File: config.mk
export PLATFORM = ihp-sg13g2
export DESIGN_NAME = tqvp_crc_engine_v2
export DESIGN_NICKNAME = d
export VERILOG_FILES = /design/src/rtl/tqvp_crc_engine_v2.sv
export SDC_FILE = /design/constraint.sdc
export NUM_CORES = 1
export LEC_CHECK = 0
export BUFFER_PORTS_ARGS = -buffer_cell sg13g2_buf_2
export CAP_MARGIN = 20
export CORE_MARGIN = 30
export CORE_UTILIZATION = 55
export DETAILED_ROUTE_END_ITERATION = 16
export HOLD_SLACK_MARGIN = 0.05
export PLACE_DENSITY = 0.78
export SLEW_MARGIN = 20
export SYNTH_ARGS = -nofsm -noshare
export SYNTH_HDL_FRONTEND = slang
export SYNTH_SLANG_ARGS = --single-unit
File: constraint.sdc
create_clock -name clk -period 1.65 [get_ports clk]
set_input_delay 0.33 -clock clk [delete_from_list [all_inputs] [get_ports clk]]
set_output_delay 0.33 -clock clk [all_outputs]
set_load 0.005 [all_outputs]
File: src/rtl/tqvp_crc_engine_v2.sv
// rtl/tqvp_crc_engine_v2.sv - TinyQV CRC peripheral: byte FIFO feeding a configurable CRC engine
// Build option: define CRC_BYTE_PARALLEL_EN for one byte per clock instead of one bit per clock.

module tqvp_crc_byte_fifo #(
    parameter int DEPTH = 8,
    parameter int CW    = $clog2(DEPTH) + 1
) (
    input  logic          clk,
    input  logic          rst_n,
    input  logic          flush,
    input  logic          push,
    input  logic [2:0]    push_n,
    input  logic [31:0]   push_data,
    input  logic          pop,
    output logic [7:0]    pop_data,
    output logic [CW-1:0] count
);
    localparam int AW = $clog2(DEPTH);

    logic [7:0]    mem [DEPTH];
    logic [AW-1:0] wr_ptr;
    logic [AW-1:0] rd_ptr;

    // Caller guarantees push_n fits in the free space and pop only when non-empty.
    always_ff @(posedge clk) begin
        if (push && !flush) begin
            for (int k = 0; k < 4; k++) begin
                if (k < int'(push_n)) mem[wr_ptr + AW'(k)] <= push_data[8*k +: 8];
            end
        end
    end

    always_ff @(posedge clk or negedge rst_n) begin
        if (!rst_n) begin
            wr_ptr <= '0;
            rd_ptr <= '0;
            count  <= '0;
        end else if (flush) begin
            wr_ptr <= '0;
            rd_ptr <= '0;
            count  <= '0;
        end else begin
            if (push) wr_ptr <= wr_ptr + AW'(push_n);
            if (pop)  rd_ptr <= rd_ptr + AW'(1);
            count <= count + (push ? CW'(push_n) : CW'(0)) - CW'(pop);
        end
    end

    assign pop_data = mem[rd_ptr];
endmodule

module tqvp_crc_step #(
    parameter int CRC_W = 32,
    parameter int NBITS = 8
) (
    input  logic [CRC_W-1:0] crc_in,
    input  logic [CRC_W-1:0] poly,
    input  logic [7:0]       data,
    output logic [CRC_W-1:0] crc_out
);
    logic unused_data;
    assign unused_data = ^data;

    // Consumes the top NBITS bits of data, MSB first.
    always_comb begin
        crc_out = crc_in;
        for (int i = 0; i < NBITS; i++) begin
            if (crc_out[CRC_W-1] ^ data[7-i]) crc_out = {crc_out[CRC_W-2:0], 1'b0} ^ poly;
            else                              crc_out = {crc_out[CRC_W-2:0], 1'b0};
        end
    end
endmodule

module tqvp_crc_engine_v2 #(
    parameter int CRC_W      = 32,
    parameter int FIFO_DEPTH = 8
) (
    input  logic        clk,
    input  logic        rst_n,
    input  logic [7:0]  ui_in,
    output logic [7:0]  uo_out,
    input  logic [5:0]  address,
    input  logic [31:0] data_in,
    input  logic [1:0]  data_write_n,
    input  logic [1:0]  data_read_n,
    output logic [31:0] data_out,
    output logic        data_ready,
    output logic        user_interrupt
);
    localparam int CW = $clog2(FIFO_DEPTH) + 1;
    localparam logic [31:0] POLY_DEF = 32'h04C11DB7;
    localparam logic [5:0] A_CTRL   = 6'h00;
    localparam logic [5:0] A_CONFIG = 6'h04;
    localparam logic [5:0] A_DATA   = 6'h08;
    localparam logic [5:0] A_RESULT = 6'h0C;
    localparam logic [5:0] A_POLY   = 6'h10;
    localparam logic [5:0] A_INIT   = 6'h14;
    localparam logic [5:0] A_STATUS = 6'h18;
`ifdef CRC_BYTE_PARALLEL_EN
    localparam int STEP_BITS = 8;
`else
    localparam int STEP_BITS = 1;
`endif

    typedef enum logic {S_IDLE, S_SHIFT} state_t;

    state_t           state, state_nxt;
    logic             ctrl_en, irq_en;
    logic [2:0]       cfg;
    logic [CRC_W-1:0] poly, init, crc, crc_nxt, crc_rev, result;
    logic [7:0]       shreg;
    logic             done, overflow, busy, busy_q;
    logic             wr, rd, clear, data_wr, push, pop, last_bit;
    logic [2:0]       wr_n;
    logic [3:0]       wr_be;
    logic [CW-1:0]    fifo_count, fifo_free;
    logic [7:0]       fifo_data;
    logic             unused_ui;

    assign unused_ui = ^ui_in;
    assign uo_out    = 8'h00;

    assign wr = (data_write_n != 2'b11);
    assign rd = (data_read_n  != 2'b11);

    always_comb begin
        wr_n  = 3'd4;
        wr_be = 4'b1111;
        case (data_write_n)
            2'b00:   begin wr_n = 3'd1; wr_be = 4'b0001; end
            2'b01:   begin wr_n = 3'd2; wr_be = 4'b0011; end
            default: begin wr_n = 3'd4; wr_be = 4'b1111; end
        endcase
    end

    assign clear     = wr && (address == A_CTRL) && data_in[1];
    assign busy      = (state != S_IDLE) || (fifo_count != '0);
    assign fifo_free = CW'(FIFO_DEPTH) - fifo_count;
    assign data_wr   = wr && (address == A_DATA) && ctrl_en && !clear;
    assign push      = data_wr && (CW'(wr_n) <= fifo_free);

    tqvp_crc_byte_fifo #(.DEPTH(FIFO_DEPTH), .CW(CW)) u_fifo (
        .clk       (clk),
        .rst_n     (rst_n),
        .flush     (clear),
        .push      (push),
        .push_n    (wr_n),
        .push_data (data_in),
        .pop       (pop),
        .pop_data  (fifo_data),
        .count     (fifo_count)
    );

    tqvp_crc_step #(.CRC_W(CRC_W), .NBITS(STEP_BITS)) u_step (
        .crc_in  (crc),
        .poly    (poly),
        .data    (shreg),
        .crc_out (crc_nxt)
    );

`ifdef CRC_BYTE_PARALLEL_EN
    assign last_bit = 1'b1;
`else
    logic [2:0] bit_cnt;
    assign last_bit = (bit_cnt == 3'd7);

    always_ff @(posedge clk or negedge rst_n) begin
        if (!rst_n)                      bit_cnt <= '0;
        else if (clear || pop)           bit_cnt <= '0;
        else if (state == S_SHIFT)       bit_cnt <= bit_cnt + 3'd1;
    end
`endif

    always_ff @(posedge clk or negedge rst_n) begin
        if (!rst_n) state <= S_IDLE;
        else        state <= state_nxt;
    end

    // Chaining the next pop into the last shift cycle keeps the byte rate exact.
    always_comb begin
        state_nxt = state;
        pop       = 1'b0;
        case (state)
            S_IDLE: begin
                if (fifo_count != '0) begin
                    pop       = 1'b1;
                    state_nxt = S_SHIFT;
                end
            end
            S_SHIFT: begin
                if (last_bit) begin
                    if (fifo_count != '0) pop = 1'b1;
                    else                  state_nxt = S_IDLE;
                end
            end
            default: state_nxt = S_IDLE;
        endcase
        if (clear) begin
            pop       = 1'b0;
            state_nxt = S_IDLE;
        end
    end

    function automatic logic [7:0] rev8(input logic [7:0] v);
        logic [7:0] r;
        for (int i = 0; i < 8; i++) r[i] = v[7-i];
        return r;
    endfunction

    always_ff @(posedge clk or negedge rst_n) begin
        if (!rst_n) begin
            crc   <= '1;
            shreg <= '0;
        end else if (clear) begin
            crc <= init;
        end else begin
            if (state == S_SHIFT) begin
                crc   <= crc_nxt;
                shreg <= {shreg[6:0], 1'b0};
            end
            if (pop) shreg <= cfg[0] ? rev8(fifo_data) : fifo_data;
        end
    end

    always_ff @(posedge clk or negedge rst_n) begin
        if (!rst_n) begin
            ctrl_en  <= 1'b0;
            irq_en   <= 1'b0;
            cfg      <= 3'h7;
            poly     <= POLY_DEF[CRC_W-1:0];
            init     <= '1;
            done     <= 1'b0;
            overflow <= 1'b0;
            busy_q   <= 1'b0;
        end else begin
            busy_q <= busy && !clear;
            if (wr && address == A_CTRL) begin
                ctrl_en <= data_in[0];
                irq_en  <= data_in[2];
            end
            if (wr && !busy && address == A_CONFIG) cfg <= data_in[2:0];
            for (int i = 0; i < CRC_W; i++) begin
                if (wr && !busy && address == A_POLY && wr_be[i/8]) poly[i] <= data_in[i];
                if (wr && !busy && address == A_INIT && wr_be[i/8]) init[i] <= data_in[i];
            end
            if (wr && address == A_STATUS) begin
                if (data_in[1]) done     <= 1'b0;
                if (data_in[2]) overflow <= 1'b0;
            end
            if (busy_q && !busy)   done     <= 1'b1;
            if (data_wr && !push)  overflow <= 1'b1;
            if (clear) begin
                done     <= 1'b0;
                overflow <= 1'b0;
            end
        end
    end

    always_comb begin
        for (int i = 0; i < CRC_W; i++) crc_rev[i] = crc[CRC_W-1-i];
        result = (cfg[1] ? crc_rev : crc) ^ {CRC_W{cfg[2]}};
    end

    always_comb begin
        data_out = '0;
        case (address)
            A_CTRL:   data_out = {29'b0, irq_en, 1'b0, ctrl_en};
            A_CONFIG: data_out = {29'b0, cfg};
            A_RESULT: data_out = 32'(result);
            A_POLY:   data_out = 32'(poly);
            A_INIT:   data_out = 32'(init);
            A_STATUS: data_out = {16'b0, 8'(fifo_count), 5'b0, overflow, done, busy};
            default:  data_out = '0;
        endcase
    end

    assign data_ready     = !(rd && (address == A_RESULT) && busy);
    assign user_interrupt = done && irq_en;
endmodule

Word-level counts from Yosys, hierarchy flattened
Memory sizes are Yosys's and may differ from the RTL's.
Index checks and enable logic that the tools add are counted.

cells by class
  divide/modulo/power cells = 0
  mux-type cells = 45
  shift operators = 0
  multipliers = 0
  add/subtract/negate cells = 9
  $lt $le $gt $ge = 5
  bitwise logic cells = 5
  reduce and logical (&&, ||, !) cells = 47
  equality and inequality tests = 10

operators by type and width
  operator                                                                     number
  32-bit case mux with 6 select lines                                          1
  32-bit two-way mux                                                           4
  32-bit XOR                                                                   2
  1-bit logical AND                                                            26
  1-bit two-way mux                                                            25
  8-bit two-way mux                                                            3
  3-bit two-way mux                                                            7
  6-bit by 5-bit == test with 1-bit output, second input constant              3
  6-bit by 4-bit == test with 1-bit output, second input constant              2
  3-bit nonzero test                                                           4
  2-bit nonzero test                                                           5
  3-bit by 1-bit adder with 3-bit output, second input constant                3
  4-bit case mux with 2 select lines                                           1
  3-bit by 2-bit adder with 3-bit output, second input constant                2
  6-bit by 3-bit == test with 1-bit output, second input constant              1
  6-bit logical NOT                                                            1
  1-bit by 3-bit less-than comparator with 1-bit output, first input constant  2
  2-bit by 3-bit less-than comparator with 1-bit output, first input constant  2
  3-bit case mux with 2 select lines                                           1
  2-bit AND reduction                                                          3
  4-bit adder                                                                  1
  3-bit by 4-bit <= comparator with 1-bit output                               1
  1-bit logical NOT                                                            4
  4-bit two-way mux                                                            1
  other kinds (12)                                                             16

storage, ports and cells
  latch bits = 0
  memories kept = 1
  input bits = 52
  register bits after elaboration = 126
  bits in writable memories = 64
  memory bits (read-only) = 0
  output and inout bits = 42

memories
  name        words  bits a word  rd ports  clocked after Yosys merged registers in  wr ports  RTL line  source
  u_fifo.mem  8      8            1         0                                        4         20        logic [7:0] mem [DEPTH];

Depth between registers and ports, before layout
Gate-level depths: netlist of the first run.

  depth after elaboration = 10
  mapped depth = 12
  mapped depth without buffers = 7

By module
Synthesis of the first run repeated with hierarchy kept, for this count alone.

unflattened totals
  cells, all modules = 1,500
  area, all modules = 23,314.9 µm²

by module, submodules not included
  module              sequential area each (µm²)  times used  cells an instance  area each (µm²)
  tqvp_crc_engine_v2  5,682.7                     1           757                12,013.6
  tqvp_crc_byte_fifo  3,625.2                     1           676                10,426.7
  tqvp_crc_step       0.0                         1           67                 874.5

Least setup slack after synthesis of the first run
OpenSTA, ideal clock, no wires.

  kind = input port to flip-flop
  start = in address[4]
  end = mem u_fifo.mem[4][6]
  setup slack = 0.030 ns
  arrival time = 1.498 ns
  stages on the path = 11
  library setup time = 0.122 ns
  cell sequence = buf_8 -> nor3_2 -> and4_1 -> buf_8 -> buf_16 -> nand4_1 -> nor3_1 -> o21ai_1 -> buf_4 -> a221oi_1 -> o21ai_1

RTL lines
  what         RTL line  source
  from (decl)  82        input logic [5:0] address,
  to (decl)    20

Worst setup path in the final report of the first run
  start = reg cfg[1]
  end = out data_out[20]

on the way
  word-level cells in the longest chain between the ends = 3

ends and longest elaborated chain
  what                                 RTL line  source
  from (decl)                          109       logic [2:0] cfg;
  from (signal assigned)               241       if (wr && !busy && address == A_CONFIG) cfg <= data_in[2:0];
  32-bit two-way mux                   261       result = (cfg[1] ? crc_rev : crc) ^ {CRC_W{cfg[2]}};
  32-bit XOR                           261
  32-bit case mux with 6 select lines  266       case (address)
  to (decl)                            86        output logic [31:0] data_out,

No other way between the ends.

==> results.md, run 1 <==
- Status: finished, violations left
- Failing checks: max-fanout violations, negative setup slack
- Routed via count: 12,673
- Initial DRC count: 1,252
- Slowest stage delay, CP: 0.25 ns
- Delay-heaviest family, CP: buffers and inverters
- Area share of the largest cell type after synthesis: 0.4104
- Worst-path cell chain: buf_8, buf_8, mux2_1, xor2_1, a221oi_1, inv_1, buf_2
- Placed Cells: 1,773
- Die height: 263.1 um
- Residual DRC: 0
- Dpl ws: -0.1360 ns
- Fin crit period: 1.758 ns
- ANT nets after route: 0
- Most frequent CP cell: buf_8
- Setup Crit Path Kind: flip-flop to output pin
- Reg2Reg Launch Point: u_fifo.count[0]
- Global-route wire length before repair: 89,960 um
- CP Max Fanout: 8
- Area contributors post-synth: dfrbpq_1 (41%), o21ai_1 (9.0%), mux2_1 (6.8%)
- Post-synthesis sequential area ratio: 0.4104
- DR pass1 iterations: 5
- Hold Fails Final Rpt: 0
- Wire length on Metal3: 26,370 um
- Final setup margin: -0.1079 ns
- Clk_skew: 0.008670 ns
- CP Capture Type: output pin
- GRT overflow: 0
- Final Max Slew Viols: 0
- Clk buf depth: 3
- Crit start category: flip-flop
- Gp weighted congestion: 0.5323
- Achievable clock frequency: 568.8 MHz
- Gr usage total: 0.1132
- Cell Area, Placed: 0.02518 mm2
- RSZ-0062 raised after global routing: yes
- CTS sink cnt: 190
- Row count: 53
- Max-cap violations: 0
- Largest area contributor in the netlist: dfrbpq_1
- Port bufs: 77
- Required time of the critical path: 1.32 ns
- Final std cells w/o fill: 1,847
- TritonCTS Buffers: 49
- Final WL: 61,060 um
- Worst-path cell with the longest stage delay: dfrbpq_2
- Worst hold path class: input port to flip-flop
- I/O pin cnt: 94
- # Taps: 0
- Max-slew headroom: 0.8175
- Yosys warns: 1
- Worst hold slack: 0.1630 ns
- Design Area, Final: 0.02706 mm2
- Core ar.: 0.04058 mm2
- Mapped Avg Cell Area: 14.98 um2
- Max-fanout violation count: 1
- Die Area: 0.06922 mm2
- HPWL after DPL: 47,560 um
- Diodes inserted: 0
- Reg clk slew, reported paths: 0.03 ns
- CTS Root Cell: buf_8
- Avg Vias per Cell: 6.861
- Hold Startpoint: data_in[14]
- TritonCTS clock tree: built
- Worst-skew pair later-pin latency: 0.38 ns
- Worst VDD drop: 18,110 uV
- H-Tree Level Count: 5
- Drt wl/cell: 33.06 um
- Share of layout cells above drive strength 1: 0.1505
- CP Launch Point: cfg[1]
- Crit path DAT: 1.43 ns
- Worst-margin pin slew: 0.4576 ns
- Total Nets Final: 1,899
- Initial core utilization: 0.5590
- Vias in the first global route: 11,954
- Cts hold-fix bufs: 0
- Synthesized area: 0.02269 mm2
- Final Cycle Share: 1.065
- Width of the die: 263.1 um
- Top FF cell, synth: dfrbpq_1
- Pin count of the biggest net entering global routing: 17
- Metal2 WL: 27,840 um
- Mapped Cells: 1,514
- Buf/Inv on CP: 4
- Pleak: 1034 nW
- Endpoints failing setup: 27
- Post-route setup TNS: -1.568 ns
- Pwr per Cell Area: 586.2 mW/mm2
- Cell variety after synth: 39
- Antenna violations before repair: 0
- Syn-to-layout area delta: 19.28%
- #FFs+latches synth: 190
- Routed wl Metal4: 6534 um
==> path summary, 6_finish.rpt <==
| path | to | slack, ns | depth (start not counted) |
|---|---|---|---|
| worst max register to register | u_fifo.count[2] | 0.02 | 9 |
| max in group asynchronous | poly[27] | 0.88 | 3 |
| worst max-delay path | data_out[20] | -0.11 | 7 |
| worst min-delay path | init[14] | 0.16 | 2 |
| min in group asynchronous | poly[28] | 0.24 | 1 |
| worst min register to register | u_fifo.mem[4][1] | 0.29 | 2 |
==> registers in the layout, summed over array words and instances (netlist names), 3 cells and up <==
signal	count
u_fifo.count	4
crc	32
init	32
poly	32
cfg	3
u_fifo.wr_ptr	3
u_fifo.rd_ptr	3
bit_cnt	3
u_fifo.mem	64
shreg	8
==> placed cells by master (no fill, tap or decap), types with 10 or more instances in the layout <==
cell type	n
nor2b_1	13
o21ai_1	224
mux4_1	16
nor2_1	138
tiehi	64
nand4_1	12
a22oi_1	72
buf_16	17
nand2_1	199
mux2_1	85
a221oi_1	42
buf_8	66
a21o_1	12
xnor2_1	22
dfrbpq_1	184
or2_1	21
and2_1	16
a21oi_1	66
buf_2	127
inv_1	61
buf_1	183
xor2_1	54
buf_4	34
nor3_1	17
nand3_1	24
nand2b_1	19
nor2_2	10
==> cell type report <==
class,count,area [um2]
clock inverters,2,10.89
clock buffers,49,1504
flip-flops and latches,190,9319
tie cells,72,522.5
fillers,1970,13520
repair buffers,378,3798
inverters,59,321.1
multi-input cells,1097,11580
==> cell usage after synthesis, types with 3 or more instances <==
cell / count
inv_1: 59
nand3b_1: 3
xnor2_1: 22
nor2_1: 140
and2_1: 17
xor2_1: 54
and4_1: 3
nor2_2: 8
nor4_1: 6
nand2_1: 202
nor3_2: 5
dfrbpq_1: 190
mux4_1: 16
nand4_1: 12
mux2_1: 85
nor2b_1: 13
a21oi_1: 66
nor3_1: 19
nand2b_1: 19
nand2_2: 3
buf_8: 6
nand3_1: 24
a221oi_1: 42
buf_1: 114
or2_1: 21
o21ai_1: 224
a21o_1: 13
buf_4: 13
buf_2: 32
a22oi_1: 72
==> per-stage QoR <==
step	utilization	power, mW
global route	0.6668	16.38
global placement	0.6205	11.19
CTS	0.6620	15.69
floorplan	-	10.33
detailed placement	0.6205	11.34
finish	0.6668	15.86
==> cell families after synthesis <==
logic type                after synthesis  synth area share
buffers and inverters                 225           0.07999
muxes                                 101           0.09487
AOI/OAI and AO/OA                     419            0.1859
and+or+nand+nor                       501            0.1797
DFF                                   190            0.4104
other                                   2         0.0006399
xor gates and xnor gates               76           0.04863
==> power by group <==
group	switching, mW	internal, mW
Combinational	1.93	1.85
Clock	1.49	2.88
Sequential	0.557	7.15
==> metal layers <==
metal | global-route usage | part of all wire | up-vias
Metal1 | - | - | 5981
Metal2 | 0.2721 | 0.46 | 5840
Metal3 | 0.1753 | 0.43 | 818
Metal4 | 0.01537 | 0.11 | 34
Metal5 | 0.001048 | 0.0052 | -
==> timing repair <==
| action | CTS | global route |
|---|---|---|
| setup buffers | 9 | 16 |
| setup endpoints to repair | 33 | 51 |
| gates resized for setup | 17 | 21 |
| pin swaps | 16 | 16 |
No activity file was read; power rests on OpenSTA's default activity.
==> run 2: changes to the inputs <==
--- a/config.mk
+++ b/config.mk
@@ -12,6 +12,7 @@
 export DETAILED_ROUTE_END_ITERATION = 16
 export HOLD_SLACK_MARGIN = 0.05
 export PLACE_DENSITY = 0.78
+export SKIP_LAST_GASP = 1
 export SLEW_MARGIN = 20
 export SYNTH_ARGS = -nofsm -noshare
 export SYNTH_HDL_FRONTEND = slang
==> run 2 against run 1 <==
Compared with the run above:
- the run still ends with max-fanout violations, negative setup slack unresolved
- utilization about the same
- sequential power about the same
- clock skew up 0.00060 ns
- via count down 0.65%
- combinational power about the same
- setup slack worse by 0.0027 ns
- critical path depth unchanged
- final area about the same
- die area unchanged
- sequential cell count unchanged
==> results.md, run 2 (synthesis gave the netlist of run 1 again) <==
- Status: finished, violations left (unchanged)
- Failing checks: max-fanout violations, negative setup slack (unchanged)
- Multi-input gate area: 0.01158 mm2 (unchanged)
- Number of flip-flops in the largest register: 64 (unchanged)
- Die height: 263.1 um (unchanged)
- Row count: 53 (unchanged)
- Dpl ws: -0.1360 ns (unchanged)
- Final setup margin: -0.1106 ns (was -0.1079 ns)
- Gp weighted congestion: 0.5323 (unchanged)
- GRT overflow: 0 (unchanged)
- Achievable clock frequency: 568.0 MHz (was 568.8 MHz)
- Gr usage total: 0.1132 (unchanged)
- DR pass1 iterations: 5 (unchanged)
- ANT nets after route: 0 (unchanged)
- Final Cycle Share: 1.067 (was 1.065)
- TritonCTS clock tree: built (unchanged)
- H-Tree Level Count: 5 (unchanged)
- Total Nets Final: 1,899 (unchanged)
- Cell Area, Placed: 0.02518 mm2 (unchanged)
- Pwr per Cell Area: 586.2 mW/mm2 (about the same)
- Clk_skew: 0.009266 ns (was 0.008670 ns)
- Design Area, Final: 0.02706 mm2 (about the same)
- Worst VDD drop: 18,090 uV (was 18,110 uV)
- Worst-path cell with the longest stage delay: dfrbpq_2 (unchanged)
- Required time of the critical path: 1.32 ns (about the same)
- # Taps: 0 (unchanged)
- I/O pin cnt: 94 (unchanged)
- Avg Vias per Cell: 6.817 (was 6.861)
- Reg clk slew, reported paths: 0.03 ns (about the same)
- Core ar.: 0.04058 mm2 (unchanged)
- CP Max Fanout: 8 (unchanged)
- Die Area: 0.06922 mm2 (unchanged)
- Initial DRC count: 1,261 (was 1,252)
- Hold Fails Final Rpt: 0 (unchanged)
- Vias in the first global route: 11,954 (unchanged)
- Max-cap violations: 0 (unchanged)
- Commonest non-fill, non-tap cell in the layout: o21ai_1 (unchanged)
- Port bufs: 77 (unchanged)
- Initial core utilization: 0.5590 (unchanged)
- Internal Power: 11.89 mW (about the same)
- Clock power frac: 0.275 (was 0.276)
- Most frequent cells in the layout: o21ai_1 (224), nand2_1 (199), buf_1 (185), dfrbpq_1 (184), nor2_1 (138) (was o21ai_1 (224), nand2_1 (199), dfrbpq_1 (184), buf_1 (183), nor2_1 (138))
- Layout fillers: 1,968 (was 1,970)
- Slowest stage delay, CP: 0.25 ns (about the same)
- CTS sink cnt: 190 (unchanged)
- CTS Root Cell: buf_8 (unchanged)
- Setup Crit Path Kind: flip-flop to output pin (unchanged)
- CP Capture Type: output pin (unchanged)
- TritonCTS Buffers: 49 (unchanged)
- Clk buf depth: 3 (unchanged)
- Routed via count: 12,591 (was 12,673)
- Crit path DAT: 1.43 ns (about the same)
- Switching Share: 0.2504 (was 0.2505)
- Seq. cell area: 0.009319 mm2 (unchanged)
- Final Max Slew Viols: 0 (unchanged)
- Worst-skew pair later-pin latency: 0.38 ns (about the same)
- Fin crit period: 1.761 ns (was 1.758 ns)
- Cts hold-fix bufs: 0 (unchanged)
- Max-fanout violation count: 1 (unchanged)
- Syn-to-layout area delta: 19.27% (was 19.28%)
- Pleak: 1035 nW (was 1034 nW)
- HPWL after DPL: 47,560 um (unchanged)
- Global-route wire length before repair: 89,960 um (unchanged)
- Register share of total power: 0.486 (about the same)
- Endpoints failing setup: 28 (was 27)
- Width of the die: 263.1 um (unchanged)
- Worst-path cell chain: buf_8, buf_8, mux2_1, xor2_1, a221oi_1, inv_1, buf_2 (unchanged)
- Pin count of the biggest net entering global routing: 17 (unchanged)
- Most frequent CP cell: buf_8 (unchanged)
- NetSw: 3.972 mW (was 3.974 mW)
- Worst-margin pin slew: 0.4479 ns (was 0.4576 ns)
- Finished Core Util: 0.6667 (was 0.6668)
- Top reg by flops: u_fifo.mem (unchanged)
- Final WL: 61,110 um (was 61,060 um)
- Crit start category: flip-flop (unchanged)
- Comb pwr share: 0.239 (was 0.238)
- Drt wl/cell: 33.09 um (was 33.06 um)
- Diodes inserted: 0 (unchanged)
- RSZ-0062 raised after global routing: yes (unchanged)
- Share of layout cells above drive strength 1: 0.1494 (was 0.1505)
- Antenna violations before repair: 0 (unchanged)
- Worst hold path class: input port to flip-flop (unchanged)
- Max-slew headroom: 0.8214 (was 0.8175)
- Residual DRC: 0 (unchanged)
-- run 2: cell types whose count changed in the layout (fill, tap and decap cells not counted) --
cell,before,now
buf_2,127,125
buf_1,183,185
-- run 2: power groups by stage --
stage               Clock (mW)  Sequential [mW]  Combinational, mW
detailed placement           0             7.74               3.60
global placement             0             7.72               3.48
finish                    4.37             7.71               3.78
global route              4.52             7.76               4.09
CTS                       4.35             7.70               3.64
floorplan                    0             7.44               2.89
-- run 2: final timing paths --
| check | startpoint | slack [ns] | depth (start not counted) | to |
|---|---|---|---|---|
| setup / recovery | cfg[1] | -0.11 | 7 | data_out[20] |
| min in group asynchronous | rst_n | 0.25 | 1 | poly[28] |
| setup reg to reg | u_fifo.count[0] | 0.01 | 9 | u_fifo.count[2] |
| max in group asynchronous | rst_n | 0.88 | 3 | poly[27] |
| hold reg to reg | u_fifo.mem[4][1] | 0.29 | 2 | u_fifo.mem[4][1] |
| hold / removal | data_in[14] | 0.16 | 2 | init[14] |
-- run 2: cell type report --
cell class | count | area share
timing repair buffer | 378 | 0.1402
sequential | 190 | 0.3444
tie | 72 | 0.01931
inverter | 59 | 0.01187
clock inverter | 2 | 0.0004024
multi-input combinational | 1097 | 0.4282
clock buffer | 49 | 0.05559
-- run 2: per-layer routing --
| metal | wire [um] | share of wire | GRT usage | vias to the layer above |
|---|---|---|---|---|
| Metal3 | 26350 | 0.43 | 0.1753 | 820 |
| Metal2 | 27870 | 0.46 | 0.2721 | 5765 |
| Metal1 | - | - | - | 5978 |
| Metal5 | 359 | 0.0059 | 0.001048 | - |
| Metal4 | 6529 | 0.11 | 0.01537 | 28 |
-- run 2: through the flow --
step           total power, mW  hold WS [ns]  TNS, ns  instances
2_1_floorplan            10.33        0.2622        0       1584
3_3_place_gp             11.19        0.2776   -4.808       1773
3_5_place_dp             11.34        0.2882   -6.690       1773
4_1_cts                  15.69        0.1268   -2.328       1832
5_1_grt                  16.37        0.1324   -4.391       1847
6_report                 15.86        0.1600   -1.545       1847
-- run 2: timing repair --
item                                    in CTS  in global routing
gates resized for setup                     17                 19
endpoints found under the setup margin      33                 51
setup buffers                                9                 16
pin swaps                                   16                 14
-- run 2: critical path, delay by kind of cell (launching register included) --
kind,cells,cell delay (ns)
AO/OA/AOI/OAI,1,0.17
XOR/XNOR,1,0.12
buffers and inverters,4,0.33
flip-flops,1,0.25
multiplexers,1,0.17
